<file path="config.mk">
export PLATFORM = ihp-sg13g2
export DESIGN_NAME = bypass_regfile
export DESIGN_NICKNAME = d
export VERILOG_FILES = /design/src/rtl/bypass_regfile_pkg.sv /design/src/rtl/bypass_regfile_match.sv /design/src/rtl/bypass_regfile.sv
export SDC_FILE = /design/constraint.sdc
export NUM_CORES = 2
export LEC_CHECK = 0
export ABC_CLOCK_PERIOD_IN_PS = 2350
export BUFFER_PORTS_ARGS = -buffer_cell sg13g2_buf_4
export CORE_UTILIZATION = 57
export DETAILED_ROUTE_END_ITERATION = 12
export PLACE_DENSITY = 0.83
export SLEW_MARGIN = 0
export SYNTH_ARGS = -nofsm -noshare
export SYNTH_HDL_FRONTEND = slang
export SYNTH_HIERARCHICAL = 1
export SYNTH_SLANG_ARGS = --single-unit
</file>
<file path="constraint.sdc">
create_clock -name clk -period 2.35 [get_ports clk]
set_input_delay 0.5875 -clock clk [delete_from_list [all_inputs] [get_ports clk]]
set_output_delay 0.5875 -clock clk [all_outputs]
set_load 0.05 [all_outputs]
</file>
<file path="src/rtl/bypass_regfile_pkg.sv">
// Shared constants and helpers for the bypassing register file.
// Imported by the tracker top and the per-port match select.
package bypass_regfile_pkg;

  localparam int unsigned REG_ZERO = 0;

  localparam int unsigned ENT_FLAGS_W = 2;

  function automatic int aw_of(input int n);
    return (n > 1) ? $clog2(n) : 1;
  endfunction

  function automatic int ent_w(
    input int aw,
    input int w
  );
    return aw + w + ENT_FLAGS_W;
  endfunction

endpackage

</file>
<file path="src/rtl/bypass_regfile_match.sv">
// Per-port priority select over tracker entries and regfile data.
// Youngest matching entry wins; an unready winner raises need_stall.
module bypass_match
  import bypass_regfile_pkg::*;
#(
  parameter int WIDTH  = 32,
  parameter int AW     = 5,
  parameter int STAGES = 2
) (
  input  logic                         en,
  input  logic [AW-1:0]                addr,
  input  logic [STAGES:0]              ev,
  input  logic [STAGES:0][AW-1:0]      ea,
  input  logic [STAGES:0][WIDTH-1:0]   ed,
  input  logic [STAGES:0]              er,
  input  logic [WIDTH-1:0]             rf,
  output logic [WIDTH-1:0]             data,
  output logic                         need_stall
);

  logic             active;
  logic [WIDTH-1:0] sel_d;
  logic             sel_r;

  assign active = en & (addr != AW'(REG_ZERO));

  // Scan oldest to youngest so the youngest match overrides.
  always_comb begin
    sel_d = rf;
    sel_r = 1'b1;
    for (int i = STAGES; i >= 0; i--) begin
      if (ev[i] && (ea[i] == addr)) begin
        sel_d = ed[i];
        sel_r = er[i];
      end
    end
  end

  always_comb begin
    data       = '0;
    need_stall = 1'b0;
    unique case (1'b1)
      !active: begin
        data       = '0;
        need_stall = 1'b0;
      end
      !sel_r: begin
        data       = '0;
        need_stall = 1'b1;
      end
      default: begin
        data       = sel_d;
        need_stall = 1'b0;
      end
    endcase
  end

endmodule

</file>
<file path="src/rtl/bypass_regfile.sv">
// Register file with an EX..WB write tracker and per-port forwarding.
// Loads enter unready and are filled from mem_fill_data leaving T1.
module bypass_regfile
  import bypass_regfile_pkg::*;
#(
  parameter int WIDTH  = 32,
  parameter int NREG   = 32,
  parameter int NREAD  = 2,
  parameter int STAGES = 2,
  localparam int AW    = aw_of(NREG)
) (
  input  logic                   clk,
  input  logic                   rst,
  input  logic                   hold,
  input  logic                   ex_we,
  input  logic [AW-1:0]          ex_waddr,
  input  logic [WIDTH-1:0]       ex_wdata,
  input  logic                   ex_late,
  input  logic                   ex_flush,
  input  logic [WIDTH-1:0]       mem_fill_data,
  input  logic [NREAD-1:0]       re,
  input  logic [NREAD*AW-1:0]    raddr,
  output logic [NREAD*WIDTH-1:0] rdata,
  output logic                   hazard
);

  logic                        t0_v;
  logic                        t0_r;

  logic [STAGES:1]             tv;
  logic [STAGES:1]             tr;
  logic [STAGES:1][AW-1:0]     ta;
  logic [STAGES:1][WIDTH-1:0]  td;

  logic [STAGES:1]             sr;
  logic [STAGES:1][WIDTH-1:0]  sd;
  logic                        fill;
  logic                        commit;

  logic [WIDTH-1:0]            regs [NREG];

  logic [STAGES:0]             me_v;
  logic [STAGES:0]             me_r;
  logic [STAGES:0][AW-1:0]     me_a;
  logic [STAGES:0][WIDTH-1:0]  me_d;

  logic [NREAD-1:0]            stall;

  assign t0_v = ex_we & ~ex_flush
              & (ex_waddr != AW'(REG_ZERO));
  assign t0_r = ~ex_late;

  assign fill   = tv[1] & ~tr[1];
  assign commit = tv[STAGES] & ~hold;

  // Shift view of the tracker with the T1 load already filled.
  always_comb begin
    sd = td;
    sr = tr;
    if (fill) begin
      sd[1] = mem_fill_data;
      sr[1] = 1'b1;
    end
  end

  always_ff @(posedge clk or negedge rst) begin
    if (!rst) begin
      tv <= '0;
      tr <= '0;
      ta <= '0;
      td <= '0;
    end else if (!hold) begin
      tv[1] <= t0_v;
      tr[1] <= t0_r;
      ta[1] <= ex_waddr;
      td[1] <= ex_wdata;
      for (int i = 2; i <= STAGES; i++) begin
        tv[i] <= tv[i-1];
        tr[i] <= sr[i-1];
        ta[i] <= ta[i-1];
        td[i] <= sd[i-1];
      end
    end
  end

  always_ff @(posedge clk or negedge rst) begin
    if (!rst) begin
      for (int i = 0; i < NREG; i++) begin
        regs[i] <= '0;
      end
    end else if (commit) begin
      regs[ta[STAGES]] <= sd[STAGES];
    end
  end

  assign me_v = {tv, t0_v};
  assign me_r = {tr, t0_r};
  assign me_a = {ta, ex_waddr};
  assign me_d = {td, ex_wdata};

  for (genvar k = 0; k < NREAD; k++) begin : g_rd
    logic [AW-1:0]    a;
    logic [WIDTH-1:0] d;
    logic             st;

    assign a = raddr[k*AW +: AW];

    bypass_match #(
      .WIDTH  (WIDTH),
      .AW     (AW),
      .STAGES (STAGES)
    ) u_match (
      .en         (re[k]),
      .addr       (a),
      .ev         (me_v),
      .ea         (me_a),
      .ed         (me_d),
      .er         (me_r),
      .rf         (regs[a]),
      .data       (d),
      .need_stall (st)
    );

    assign rdata[k*WIDTH +: WIDTH] = rst ? d : '0;
    assign stall[k] = st;
  end

  assign hazard = rst & (|stall);

endmodule

</file>
<file path="ihp-sg13g2_excerpts/config.mk">
# From ihp-sg13g2/config.mk (excerpt)
# The design's config.mk overrides what is set with ?=.
export DONT_USE_CELLS += \
sg13g2_lgcp_1 \
sg13g2_sighold \
sg13g2_slgcp_1 \
sg13g2_dfrbp_2
export IO_PLACER_V ?= Metal2
export IO_PLACER_H ?= Metal3
export CORE_MARGIN ?= 17.5
export PLACE_DENSITY ?= 0.65
export MIN_ROUTING_LAYER    ?= Metal2
export MAX_ROUTING_LAYER    ?= Metal5
</file>
<file path="ihp-sg13g2_excerpts/tech.lef">
# From ihp-sg13g2/lef/sg13g2_tech.lef (excerpt)
LAYER Metal2
  TYPE ROUTING ;
  DIRECTION VERTICAL ;
  PITCH 0.48 ;
  WIDTH 0.20 ;
END Metal2
LAYER Metal3
  TYPE ROUTING ;
  DIRECTION HORIZONTAL ;
  PITCH 0.42 ;
  WIDTH 0.20 ;
END Metal3
LAYER Metal4
  TYPE ROUTING ;
  DIRECTION VERTICAL ;
  PITCH 0.48 ;
  WIDTH 0.20 ;
END Metal4
LAYER Metal5
  TYPE ROUTING ;
  DIRECTION HORIZONTAL ;
  PITCH 0.42 ;
  WIDTH 0.20 ;
END Metal5
# From ihp-sg13g2/lef/sg13g2_stdcell.lef (excerpt)
SITE CoreSite
  CLASS CORE ;
  SIZE 0.48 BY 3.78 ;
END CoreSite
</file>
<file path="ihp-sg13g2_excerpts/setRC.tcl">
# From ihp-sg13g2/setRC.tcl (excerpt)
# kohm/um and pF/um, for estimates until the routed wires are extracted.
set_layer_rc -layer Metal2 -resistance 2.53519E-03 -capacitance 1.69121E-04
set_layer_rc -layer Metal3 -resistance 1.54329E-03 -capacitance 1.82832E-04
set_layer_rc -layer Metal4 -resistance 6.31424E-04 -capacitance 1.66454E-04
set_layer_rc -layer Metal5 -resistance 6.84051E-04 -capacitance 8.57431E-05
set_wire_rc -signal -resistance 2.07259E-03 -capacitance 1.73072E-04
set_wire_rc -clock -resistance 2.48603E-03 -capacitance 1.44812E-04
</file>
<file path="ihp-sg13g2_excerpts/cells.lib">
/* Parts of the Liberty data used for synthesis and timing (excerpt, values as in the source). It
   holds, for a selection of cell families, the type with the most instances after synthesis. Some
   cells of the worst setup path after synthesis are included. Some of that path's arcs have their
   delay table, with only the index points near the path's slews and loads. Where several tables fit
   an arc's edges, the slowest sets its delay; tables that set no delay on this path are left out.
   Everything else is left out. */
/* ihp-sg13g2/lib/sg13g2_stdcell_typ_1p20V_25C.lib */
library (sg13g2_stdcell_typ_1p20V_25C) {
  delay_model : table_lookup;
  capacitive_load_unit (1,pf);
  leakage_power_unit : "1pW";
  time_unit : "1ns";
  voltage_unit : "1V";
  nom_temperature : 25;
  nom_voltage : 1.2;
  operating_conditions (sg13g2_stdcell_typ_1p20V_25C) {
    process : 1;
    temperature : 25;
    voltage : 1.2;
  }
  lu_table_template (TIMING_DELAY_7x7ds1) {
    variable_1 : input_net_transition;
    variable_2 : total_output_net_capacitance;
  }
  cell (sg13g2_a22oi_1) {
    area : 10.8486;
    pin (Y) {
      direction : "output";
      function : "!((A1*A2)+(B1*B2))";
      timing () {
        related_pin : "B1";
        timing_sense : negative_unate;
        timing_type : combinational;
        when : "(A1 * !A2)";
        cell_rise (TIMING_DELAY_7x7ds1) {
          index_1 ("0.0186, 0.0966");
          index_2 ("0.001, 0.0234");
          values ( \
            "0.0570122, 0.189285", \
            "0.0875936, 0.225227" \
          );
        }
      }
    }
    pin (A1) {
      direction : "input";
      capacitance : 0.00310361;
    }
    pin (A2) {
      direction : "input";
      capacitance : 0.00309569;
    }
    pin (B1) {
      direction : "input";
      capacitance : 0.00303787;
    }
    pin (B2) {
      direction : "input";
      capacitance : 0.00301539;
    }
  }
  cell (sg13g2_and2_1) {
    area : 9.072;
    pin (X) {
      direction : "output";
      function : "(A*B)";
      timing () {
        related_pin : "B";
        timing_sense : positive_unate;
        timing_type : combinational;
        cell_fall (TIMING_DELAY_7x7ds1) {
          index_1 ("0.0186, 0.0966");
          index_2 ("0.039, 0.0648");
          values ( \
            "0.153018, 0.210706", \
            "0.190214, 0.247848" \
          );
        }
      }
    }
    pin (A) {
      direction : "input";
      capacitance : 0.00254256;
    }
    pin (B) {
      direction : "input";
      capacitance : 0.00253612;
    }
  }
  cell (sg13g2_buf_1) {
    area : 7.2576;
    cell_leakage_power : 110.317;
    pin (X) {
      direction : "output";
      function : "A";
    }
    pin (A) {
      direction : "input";
      capacitance : 0.00226339;
    }
  }
  cell (sg13g2_buf_4) {
    area : 14.5152;
    pin (X) {
      direction : "output";
      function : "A";
      timing () {
        related_pin : "A";
        timing_sense : positive_unate;
        timing_type : combinational;
        cell_rise (TIMING_DELAY_7x7ds1) {
          index_1 ("0.0186, 0.0966");
          index_2 ("0.001, 0.0936");
          values ( \
            "0.0708627, 0.146472", \
            "0.112562, 0.189354" \
          );
        }
      }
    }
    pin (A) {
      direction : "input";
      capacitance : 0.00370215;
    }
  }
  cell (sg13g2_buf_8) {
    area : 23.5872;
    pin (X) {
      direction : "output";
      function : "A";
      timing () {
        related_pin : "A";
        timing_sense : positive_unate;
        timing_type : combinational;
        cell_rise (TIMING_DELAY_7x7ds1) {
          index_1 ("0.0186, 0.0966, 0.174");
          index_2 ("0.001, 0.1872");
          values ( \
            "0.0558704, 0.128711", \
            "0.0936785, 0.167695", \
            "0.118276, 0.194256" \
          );
        }
      }
    }
    pin (A) {
      direction : "input";
      capacitance : 0.00856578;
    }
  }
  cell (sg13g2_dfrbpq_1) {
    area : 48.9888;
    cell_leakage_power : 510.516;
    pin (Q) {
      direction : "output";
      function : "IQ";
    }
    pin (CLK) {
      direction : "input";
      capacitance : 0.00276968;
    }
    pin (D) {
      direction : "input";
      capacitance : 0.00141962;
    }
    pin (RESET_B) {
      direction : "input";
      capacitance : 0.00508666;
    }
    ff (IQ,IQN) {
      clear : "RESET_B'";
      clocked_on : "CLK";
      next_state : "D";
    }
  }
  cell (sg13g2_mux2_1) {
    area : 18.144;
    cell_leakage_power : 246.339;
    pin (X) {
      direction : "output";
      function : "(!S*A0)+(S*A1)";
    }
    pin (A0) {
      direction : "input";
      capacitance : 0.00278055;
    }
    pin (A1) {
      direction : "input";
      capacitance : 0.00288461;
    }
    pin (S) {
      direction : "input";
      capacitance : 0.00505031;
    }
  }
  cell (sg13g2_mux4_1) {
    area : 38.1024;
    pin (X) {
      direction : "output";
      function : "(A0*(!S0*!S1))+(A1*(S0*!S1))+(A2*(!S0*S1))+(A3*(S0*S1))";
      timing () {
        related_pin : "S0";
        timing_sense : negative_unate;
        timing_type : combinational;
        when : "(A2 * !A3 * S1)";
        cell_fall (TIMING_DELAY_7x7ds1) {
          index_1 ("0.0966, 0.174");
          index_2 ("0.001, 0.0234");
          values ( \
            "0.234428, 0.315231", \
            "0.259685, 0.3404" \
          );
        }
      }
    }
    pin (A0) {
      direction : "input";
      capacitance : 0.0027824;
    }
    pin (A1) {
      direction : "input";
      capacitance : 0.00275974;
    }
    pin (A2) {
      direction : "input";
      capacitance : 0.00278105;
    }
    pin (A3) {
      direction : "input";
      capacitance : 0.00284281;
    }
    pin (S0) {
      direction : "input";
      capacitance : 0.00824878;
    }
    pin (S1) {
      direction : "input";
      capacitance : 0.00501805;
    }
  }
  cell (sg13g2_nand4_1) {
    area : 10.8864;
    pin (Y) {
      direction : "output";
      function : "!(A*B*C*D)";
      timing () {
        related_pin : "C";
        timing_sense : negative_unate;
        timing_type : combinational;
        cell_fall (TIMING_DELAY_7x7ds1) {
          index_1 ("0.0186, 0.0966");
          index_2 ("0.001, 0.0234");
          values ( \
            "0.0791897, 0.257114", \
            "0.10484, 0.287102" \
          );
        }
      }
    }
    pin (A) {
      direction : "input";
      capacitance : 0.00287103;
    }
    pin (B) {
      direction : "input";
      capacitance : 0.00301034;
    }
    pin (C) {
      direction : "input";
      capacitance : 0.00302907;
    }
    pin (D) {
      direction : "input";
      capacitance : 0.00299934;
    }
  }
  cell (sg13g2_nor2_1) {
    area : 7.2576;
    cell_leakage_power : 82.9235;
    pin (Y) {
      direction : "output";
      function : "!(A+B)";
    }
    pin (A) {
      direction : "input";
      capacitance : 0.00304068;
    }
    pin (B) {
      direction : "input";
      capacitance : 0.00291906;
    }
  }
  cell (sg13g2_o21ai_1) {
    area : 9.072;
    cell_leakage_power : 126.64;
    pin (Y) {
      direction : "output";
      function : "!((A1+A2)*B1)";
      timing () {
        related_pin : "A2";
        timing_sense : negative_unate;
        timing_type : combinational;
        cell_rise (TIMING_DELAY_7x7ds1) {
          index_1 ("0.0186, 0.0966");
          index_2 ("0.001, 0.0234");
          values ( \
            "0.0584838, 0.216364", \
            "0.0878974, 0.251992" \
          );
        }
      }
    }
    pin (A1) {
      direction : "input";
      capacitance : 0.00337155;
    }
    pin (A2) {
      direction : "input";
      capacitance : 0.0033406;
    }
    pin (B1) {
      direction : "input";
      capacitance : 0.00320963;
    }
  }
}
</file>
==> Yosys cells after proc, flatten, opt, wreduce, memory -nomap -nowiden <==
Cells that the tools add are included.
{ "totals": {"ff_bits": 1102, "inputBits": 87, "elab_cells": 108} }
{ "op_classes": {"reduce_logical": 17, "eq_ne": 6, "n_lt_le_gt_ge": 4, "n_bitwise": 14, "mux": 29} }
{ "op_table": {"columns": ["operator", "n"], "rows": [
  ["$bwmux W1024", 1],
  ["$mux W32", 16],
  ["$bmux W32 S5", 2],
  ["$demux W32 S5", 1],
  ["$eq A5 B5 Y1", 6],
  ["$ge A6 B6 Y1 const B", 3],
  ["$not A5 Y6", 3],
  ["$reduce_bool A5 Y1", 3],
  ["$mux W1", 9],
  ["$and A1 B1 Y1", 7],
  ["$logic_and A1 B1 Y1", 7],
  ["$lt A6 B1 Y1 const B", 1],
  ["$reduce_or A2 Y1", 3],
  ["$logic_not A1 Y1", 4],
  ["$not A1 Y1", 4]
]} }

==> Depth between registers and ports, before layout <==
{ "logic_depth": {"ltp_word": 9, "mapped_depth": 12, "depth_no_buf": 8} }

==> By module <==
The synthesis kept the hierarchy.
{ "modules_own_cells": {"columns": ["module", "instances", "area_each_um2", "cells_per_inst", "seq_area_each_um2"], "rows": [
  ["bypass_regfile", 1, 109984.5, 4594, 53985.7],
  ["bypass_match", 2, 2718.0, 247, 0.0]
]} }

==> Least setup slack after synthesis <==
OpenSTA, ideal clock, no wires.
{ "synth_path": {"path_type": "input to output", "from": "input raddr[7]", "to": "output rdata[33]", "cell_stages": 11, "path_slack_ns": -0.187, "t_arrival_ns": 1.950, "n_path_buf": 4, "required_time_ns": 1.762, "path_cell_list": "buf_4 -> buf_8 -> buf_8 -> buf_4 -> mux4_1 -> a22oi_1 -> nand4_1 -> mux2_1 -> o21ai_1 -> a21oi_2 -> and2_1"} }
{ "synth_between": {"elab_chain_cells": 9} }
{ "synth_lines": {"columns": ["element", "line_no", "rtl"], "rows": [
  ["start: declaration", "bypass_regfile.sv:22", "input logic [NREAD*AW-1:0] raddr,"],
  ["$not A5 Y6 (not written as such) or $eq A5 B5 Y1 (tied branches)", "bypass_regfile.sv:119, bypass_regfile_match.sv:32", null],
  ["$bmux W32 S5 or $logic_and A1 B1 Y1 (tied branches)", "bypass_regfile.sv:119, bypass_regfile_match.sv:32", null],
  ["$mux W32 (not written as such) or $mux W1 (tied branches) (2 in a row)", "bypass_regfile.sv:119, bypass_regfile_match.sv:32", null],
  ["$mux W32 or $mux W1 (tied branches)", "bypass_regfile_match.sv:32", "if (ev[i] && (ea[i] == addr)) begin"],
  ["$mux W32 or $logic_not A1 Y1 (tied branches)", "bypass_regfile_match.sv:32, bypass_regfile_match.sv:47", null],
  ["$mux W32 or $reduce_or A2 Y1 (tied branches)", null, null],
  ["$mux W32 *", "bypass_regfile_match.sv:42", "unique case (1'b1)"],
  ["net g_rd[1].d[1]", "bypass_regfile.sv:103", "logic [WIDTH-1:0] d;"],
  ["$mux W32 *", "bypass_regfile.sv:124", "assign rdata[k*WIDTH +: WIDTH] = rst ? d : '0;"],
  ["end: declaration", "bypass_regfile.sv:23", "output logic [NREAD*WIDTH-1:0] rdata,"]
]} }
Mark *: on every way through the listed nets, which the timed path passes. The rest lies on a longest branch. The select of a mux whose other input is x is not followed.

==> Worst setup path in the final report <==
{ "layout_path": {"from": "input raddr[9]", "to": "output rdata[38]"} }
Same word-level chain as after synthesis.

==> Cells and area after synthesis, for the excerpt's cell types <==
{ "synth_cells_by_type": {"columns": ["cell_type", "n", "total_area_um2"], "rows": [
  ["mux2_1", 1640, 29756.2],
  ["dfrbpq_1", 1102, 53985.7],
  ["nor2_1", 388, 2815.9],
  ["mux4_1", 268, 10211.4],
  ["o21ai_1", 221, 2004.9],
  ["buf_1", 191, 1386.2],
  ["buf_8", 126, 2972.0],
  ["a22oi_1", 116, 1258.4],
  ["buf_4", 111, 1611.2],
  ["and2_1", 87, 789.3],
  ["nand4_1", 65, 707.6],
  ["types not in the excerpt (21)", 773, 7921.7],
  ["all cells", 5088, 115420.5]
]} }

==> Slew, load and delay along the worst setup path after synthesis <==
OpenSTA, ideal clock, no wires.
{ "synth_path_start": {"path_type": "input to output", "port_arrival_ns": 0.5875} }
{ "synth_path_arcs": {"columns": ["cell_type", "pins", "edge_in_out", "input_transition_ns", "load_pF", "arc_delay_ns", "t_out_ns"], "rows": [
  ["buf_4", "A to X", "rise to rise", 0.0000, 0.0234, 0.0791, 0.6666],
  ["buf_8", "A to X", "rise to rise", 0.0397, 0.0817, 0.0978, 0.7644],
  ["buf_8", "A to X", "rise to rise", 0.0541, 0.0804, 0.1044, 0.8688],
  ["buf_4", "A to X", "rise to rise", 0.0539, 0.0936, 0.1659, 1.0347],
  ["mux4_1", "S0 to X", "rise to fall", 0.1072, 0.0029, 0.2447, 1.2794],
  ["a22oi_1", "B1 to Y", "fall to rise", 0.0386, 0.0031, 0.0776, 1.3570],
  ["nand4_1", "C to Y", "rise to fall", 0.0694, 0.0027, 0.1099, 1.4669],
  ["mux2_1", "A0 to X", "fall to fall", 0.0740, 0.0032, 0.1269, 1.5938],
  ["o21ai_1", "A2 to Y", "fall to rise", 0.0367, 0.0058, 0.0992, 1.6929],
  ["a21oi_2", "A1 to Y", "rise to fall", 0.0992, 0.0025, 0.0680, 1.7609],
  ["and2_1", "B to X", "fall to fall", 0.0419, 0.0500, 0.1887, 1.9496]
]} }
{ "synth_capture": {"t_arrival_ns": 1.9496, "required_time_ns": 1.7625, "path_slack_ns": -0.1871} }

==> run_results.csv <==
group,metric,value,unit
worst_hold_path,hp-start,"me_d[93]",
drt,wire_per_inst,60.55,um
worst_hold_path,min_path_type,"reg2reg",
status,violations,"fanout limit, setup timing",
synthesis,synth_top_area_share,46.77,%
clock_network,cts_tree,"built",
setup_path,worstReg2RegEnd,"regs[695]",
place,gp_congestion,0.5438,
pwr,finalPower,58.58,mW
clock_network,clkTransAtPathRegs,0.02,ns
pwr,p_int,46.02,mW
pwr,sw_frac_of_total,21.43,%
place,dpl.hpwl,220.6,mm
setup_path,critPathRequiredTime,1.76,ns
sta,rsz0062_at_grt,"true",
drt,drt_iter0_drc,8654,
pwr,peakVddDrop,0.01151,V
clock_network,cts_max_level,5,
drt,viasPerCell,9.092,
drt,ant_nets,0,
die,initial_core_util,57.60,%
synthesis,netlist_area,115400,um2
sta,fin_skew,0.01662,ns
global_routing,antenna_found_initial,1,
setup_path,cp_data_arrival_time,2.61,ns
drt,dr.pass1.iters,5,
drt,metal3_wirelength,149.9,mm
sta,period_needed,3.195,ns
drt,metal2_length,158.8,mm
setup_path,crit_path_start_kind,"input pin",
drt,drcViolationCount,0,
finish,num-nets-final,6382,
drt,metal4_length,67.73,mm
setup_path,r2r_setup_slack,-0.10,ns
setup_path,crit_type,"in2out",
pwr,p_per_area,413.0,nW/um2
clock_network,cts.path.max_buffers,4,
pwr,p_leak,5310,nW
job,drv_cap,0,
synthesis,synth_top_flop_cell,"dfrbpq_1",
drt,wl,381.8,mm
clock_network,cts_hold_buf,0,
setup_path,r2r-start,"me_a[12]",
global_routing,grt-ovfl-total,0,
drt,via_count,57330,
die,taps,0,
global_routing,grt_max_degree,17,
clock_network,clkLatencyLatePin,0.44,ns
die,coreArea,200400,um2
synthesis,synthTopCellsByArea,"dfrbpq_1 47%, mux2_1 26%, mux4_1 8.8%, buf_8 2.6%, nor2_1 2.4%",
synthesis,netlist_instances,5088,
finish,stdcell_area,141800,um2
finish,area_growth,22.87,%
sta,relSlewSlack,61.07,%
setup_path,cp_max_fo,8,
finish,drive_gt1_share,22.07,%
global_routing,track_usage,18.23,%
global_routing,grt_pass1_vias,51140,
setup_path,critical_path.endpoint_type,"primary output",
synthesis,yosys.area.top_type,"dfrbpq_1",
pwr,power.share.sequential,53.1,%
synthesis,synthDistinctLibCells,32,
status,status,"finished with violations",
worst_hold_path,holdPathEnd,"me_d[93]",
sta,hold_violations,0,
sta,drv_slew,0,
pwr,comb_power_share,14.8,%
setup_path,reg2regPathDepth,6,
sta,drv_fanout,1,
finish,num-fill-cells,6729,
sta,tightest_slew,0.9761,ns
die,num_rows,118,
sta,fin_ws,-0.8447,ns
synthesis,synth_area_per_cell,22.69,um2
place,placed_area,125700,um2
synthesis,yosys_warnings,5,
worst_hold_path,whs_path_depth,2,
synthesis,seq_area_frac_synth,46.77,%
pwr,p_clk_share,32.0,%
place,port_buffers,151,
sta,finalSetupViolCount,93,
synthesis,ys_ff_latch,1102,
synthesis,syn-num-nets,5175,
die,ios,152,
die,die_area,235200,um2
clock_network,cts_root_buffer,"buf_16",
sta,fin_crit_sh,135.9,%
clock_network,clock_sinks,1102,
pwr,p_switching,12.55,mW
clock_network,cts_made_buffers,187,
die,die_w,485,um
global_routing,grt_pass1_wl,479.5,mm
sta,max_freq,0.3130,GHz
die,die_h,485,um
[final cells by class]
cell class / instances / area (um2) / area share, %
Clock buffer: 197 / 8936 / 6.301
Sequential cell: 1102 / 53990 / 38.07
Multi-Input combinational cell: 3344 / 54270 / 38.27
Clock inverter: 1 / 7.258 / 0.005117
Timing Repair Buffer: 1588 / 24220 / 17.08
Inverter: 72 / 393.7 / 0.2776
Antenna cell: 1 / 5.443 / 0.003838
[cells in the mapped netlist, types with 111 or more instances]
library cell,count
nor2_1,388
dfrbpq_1,1102
buf_4,111
mux2_1,1640
mux4_1,268
or4_1,119
a22oi_1,116
o21ai_1,221
buf_2,139
buf_1,191
nand2_1,120
buf_8,126
[worst max-delay path by stage]
stage | start | endpoint | slack [ns]
6_report | raddr[9] | rdata[38] | -0.84
3_3_place_gp | raddr[7] | rdata[38] | -0.91
5_1_grt | raddr[7] | rdata[33] | -0.85
3_5_place_dp | raddr[7] | rdata[38] | -0.94
2_1_floorplan | raddr[0] | rdata[15] | -0.007
4_1_cts | raddr[7] | rdata[38] | -0.73
[power groups by stage]
stage / sequential [mW] / clock [mW] / combinational, mW
2_1_floorplan: 30.2 / 0 / 5.03
3_3_place_gp: 30.7 / 0 / 6.92
3_5_place_dp: 30.8 / 0 / 7.12
4_1_cts: 30.7 / 18.1 / 7.70
5_1_grt: 31.2 / 19.1 / 8.90
6_report: 31.1 / 18.8 / 8.69
[state kept, by name, summed over array words and instances (netlist names)]
register  count
me_a         10
regs       1024
tr            2
me_d         64
tv            2
[placed cells by master (no fill, tap or decap), drive strengths merged]
cell,Yosys,final
buf,570,1785
mux2,1640,1640
dfrbpq,1102,1102
nor2,390,390
mux4,268,268
o21ai,221,221
a21oi,162,162
nand2,120,120
or4,119,119
a22oi,116,116
and2,87,87
inv,72,73
nand4,65,65
nor2b,51,51
nand2b,21,21
xor2,16,16
xnor2,14,14
nor3,14,14
nor4,12,12
nand3,11,11
nand3b,9,9
and3,3,3
or2,3,3
a221oi,2,2
antennanp,0,1
[cell families (layout without fill, tap and decap cells)]
| logic type | Yosys count | after routing | share of synthesized area [%] |
|---|---|---|---|
| AO/OA/AOI/OAI | 501 | 501 | 4.409 |
| XOR/XNOR | 30 | 30 | 0.3773 |
| buffers and inverters | 642 | 1858 | 6.722 |
| flip-flops | 1102 | 1102 | 46.77 |
| multiplexers | 1908 | 1908 | 34.63 |
| other | 0 | 1 | 0 |
| AND/OR/NAND/NOR | 905 | 905 | 7.091 |
[critical path: stages]
cell	delay, ns
buf_4	0.12
buf_16	0.10
buf_16	0.08
inv_1	0.07
nor3_2	0.07
buf_2	0.10
a22oi_1	0.13
nand4_1	0.58
buf_4	0.21
mux2_1	0.13
o21ai_1	0.14
a21oi_2	0.08
and2_2	0.10
buf_8	0.09
[what timing repair did]
action / in CTS / in global routing
endpoints found under the hold margin: 0 / 0
setup endpoints to repair: 65 / 65
pin swaps: 226 / 297
resized for setup: 405 / 247
setup buffers: 101 / 82
[routing by layer]
metal   vias to the layer above  track usage (%)  share of wire (%)
Metal5                        -           0.5035                1.4
Metal4                      392            4.947                 18
Metal3                     6498            26.69                 39
Metal2                    28210            42.64                 42
Metal1                    22230                -                  -
[stage by stage]
stage                     hold WS [ns]  utilization [%]  std cells  TNS (ns)  worst slack [ns]
final                           0.2915            70.77       6305    -41.83           -0.8447
after global routing            0.2331            70.77       6304    -46.05           -0.8469
after CTS                       0.2235            69.58       6248    -35.98           -0.7263
after detailed placement        0.2872            62.73       5955    -36.01           -0.9384
after global placement          0.2830            62.73       5954    -35.27           -0.9078
after floorplan                 0.2842                -       5088   -0.1721         -0.007419
Note: power is estimated with default switching activity, not from simulation.
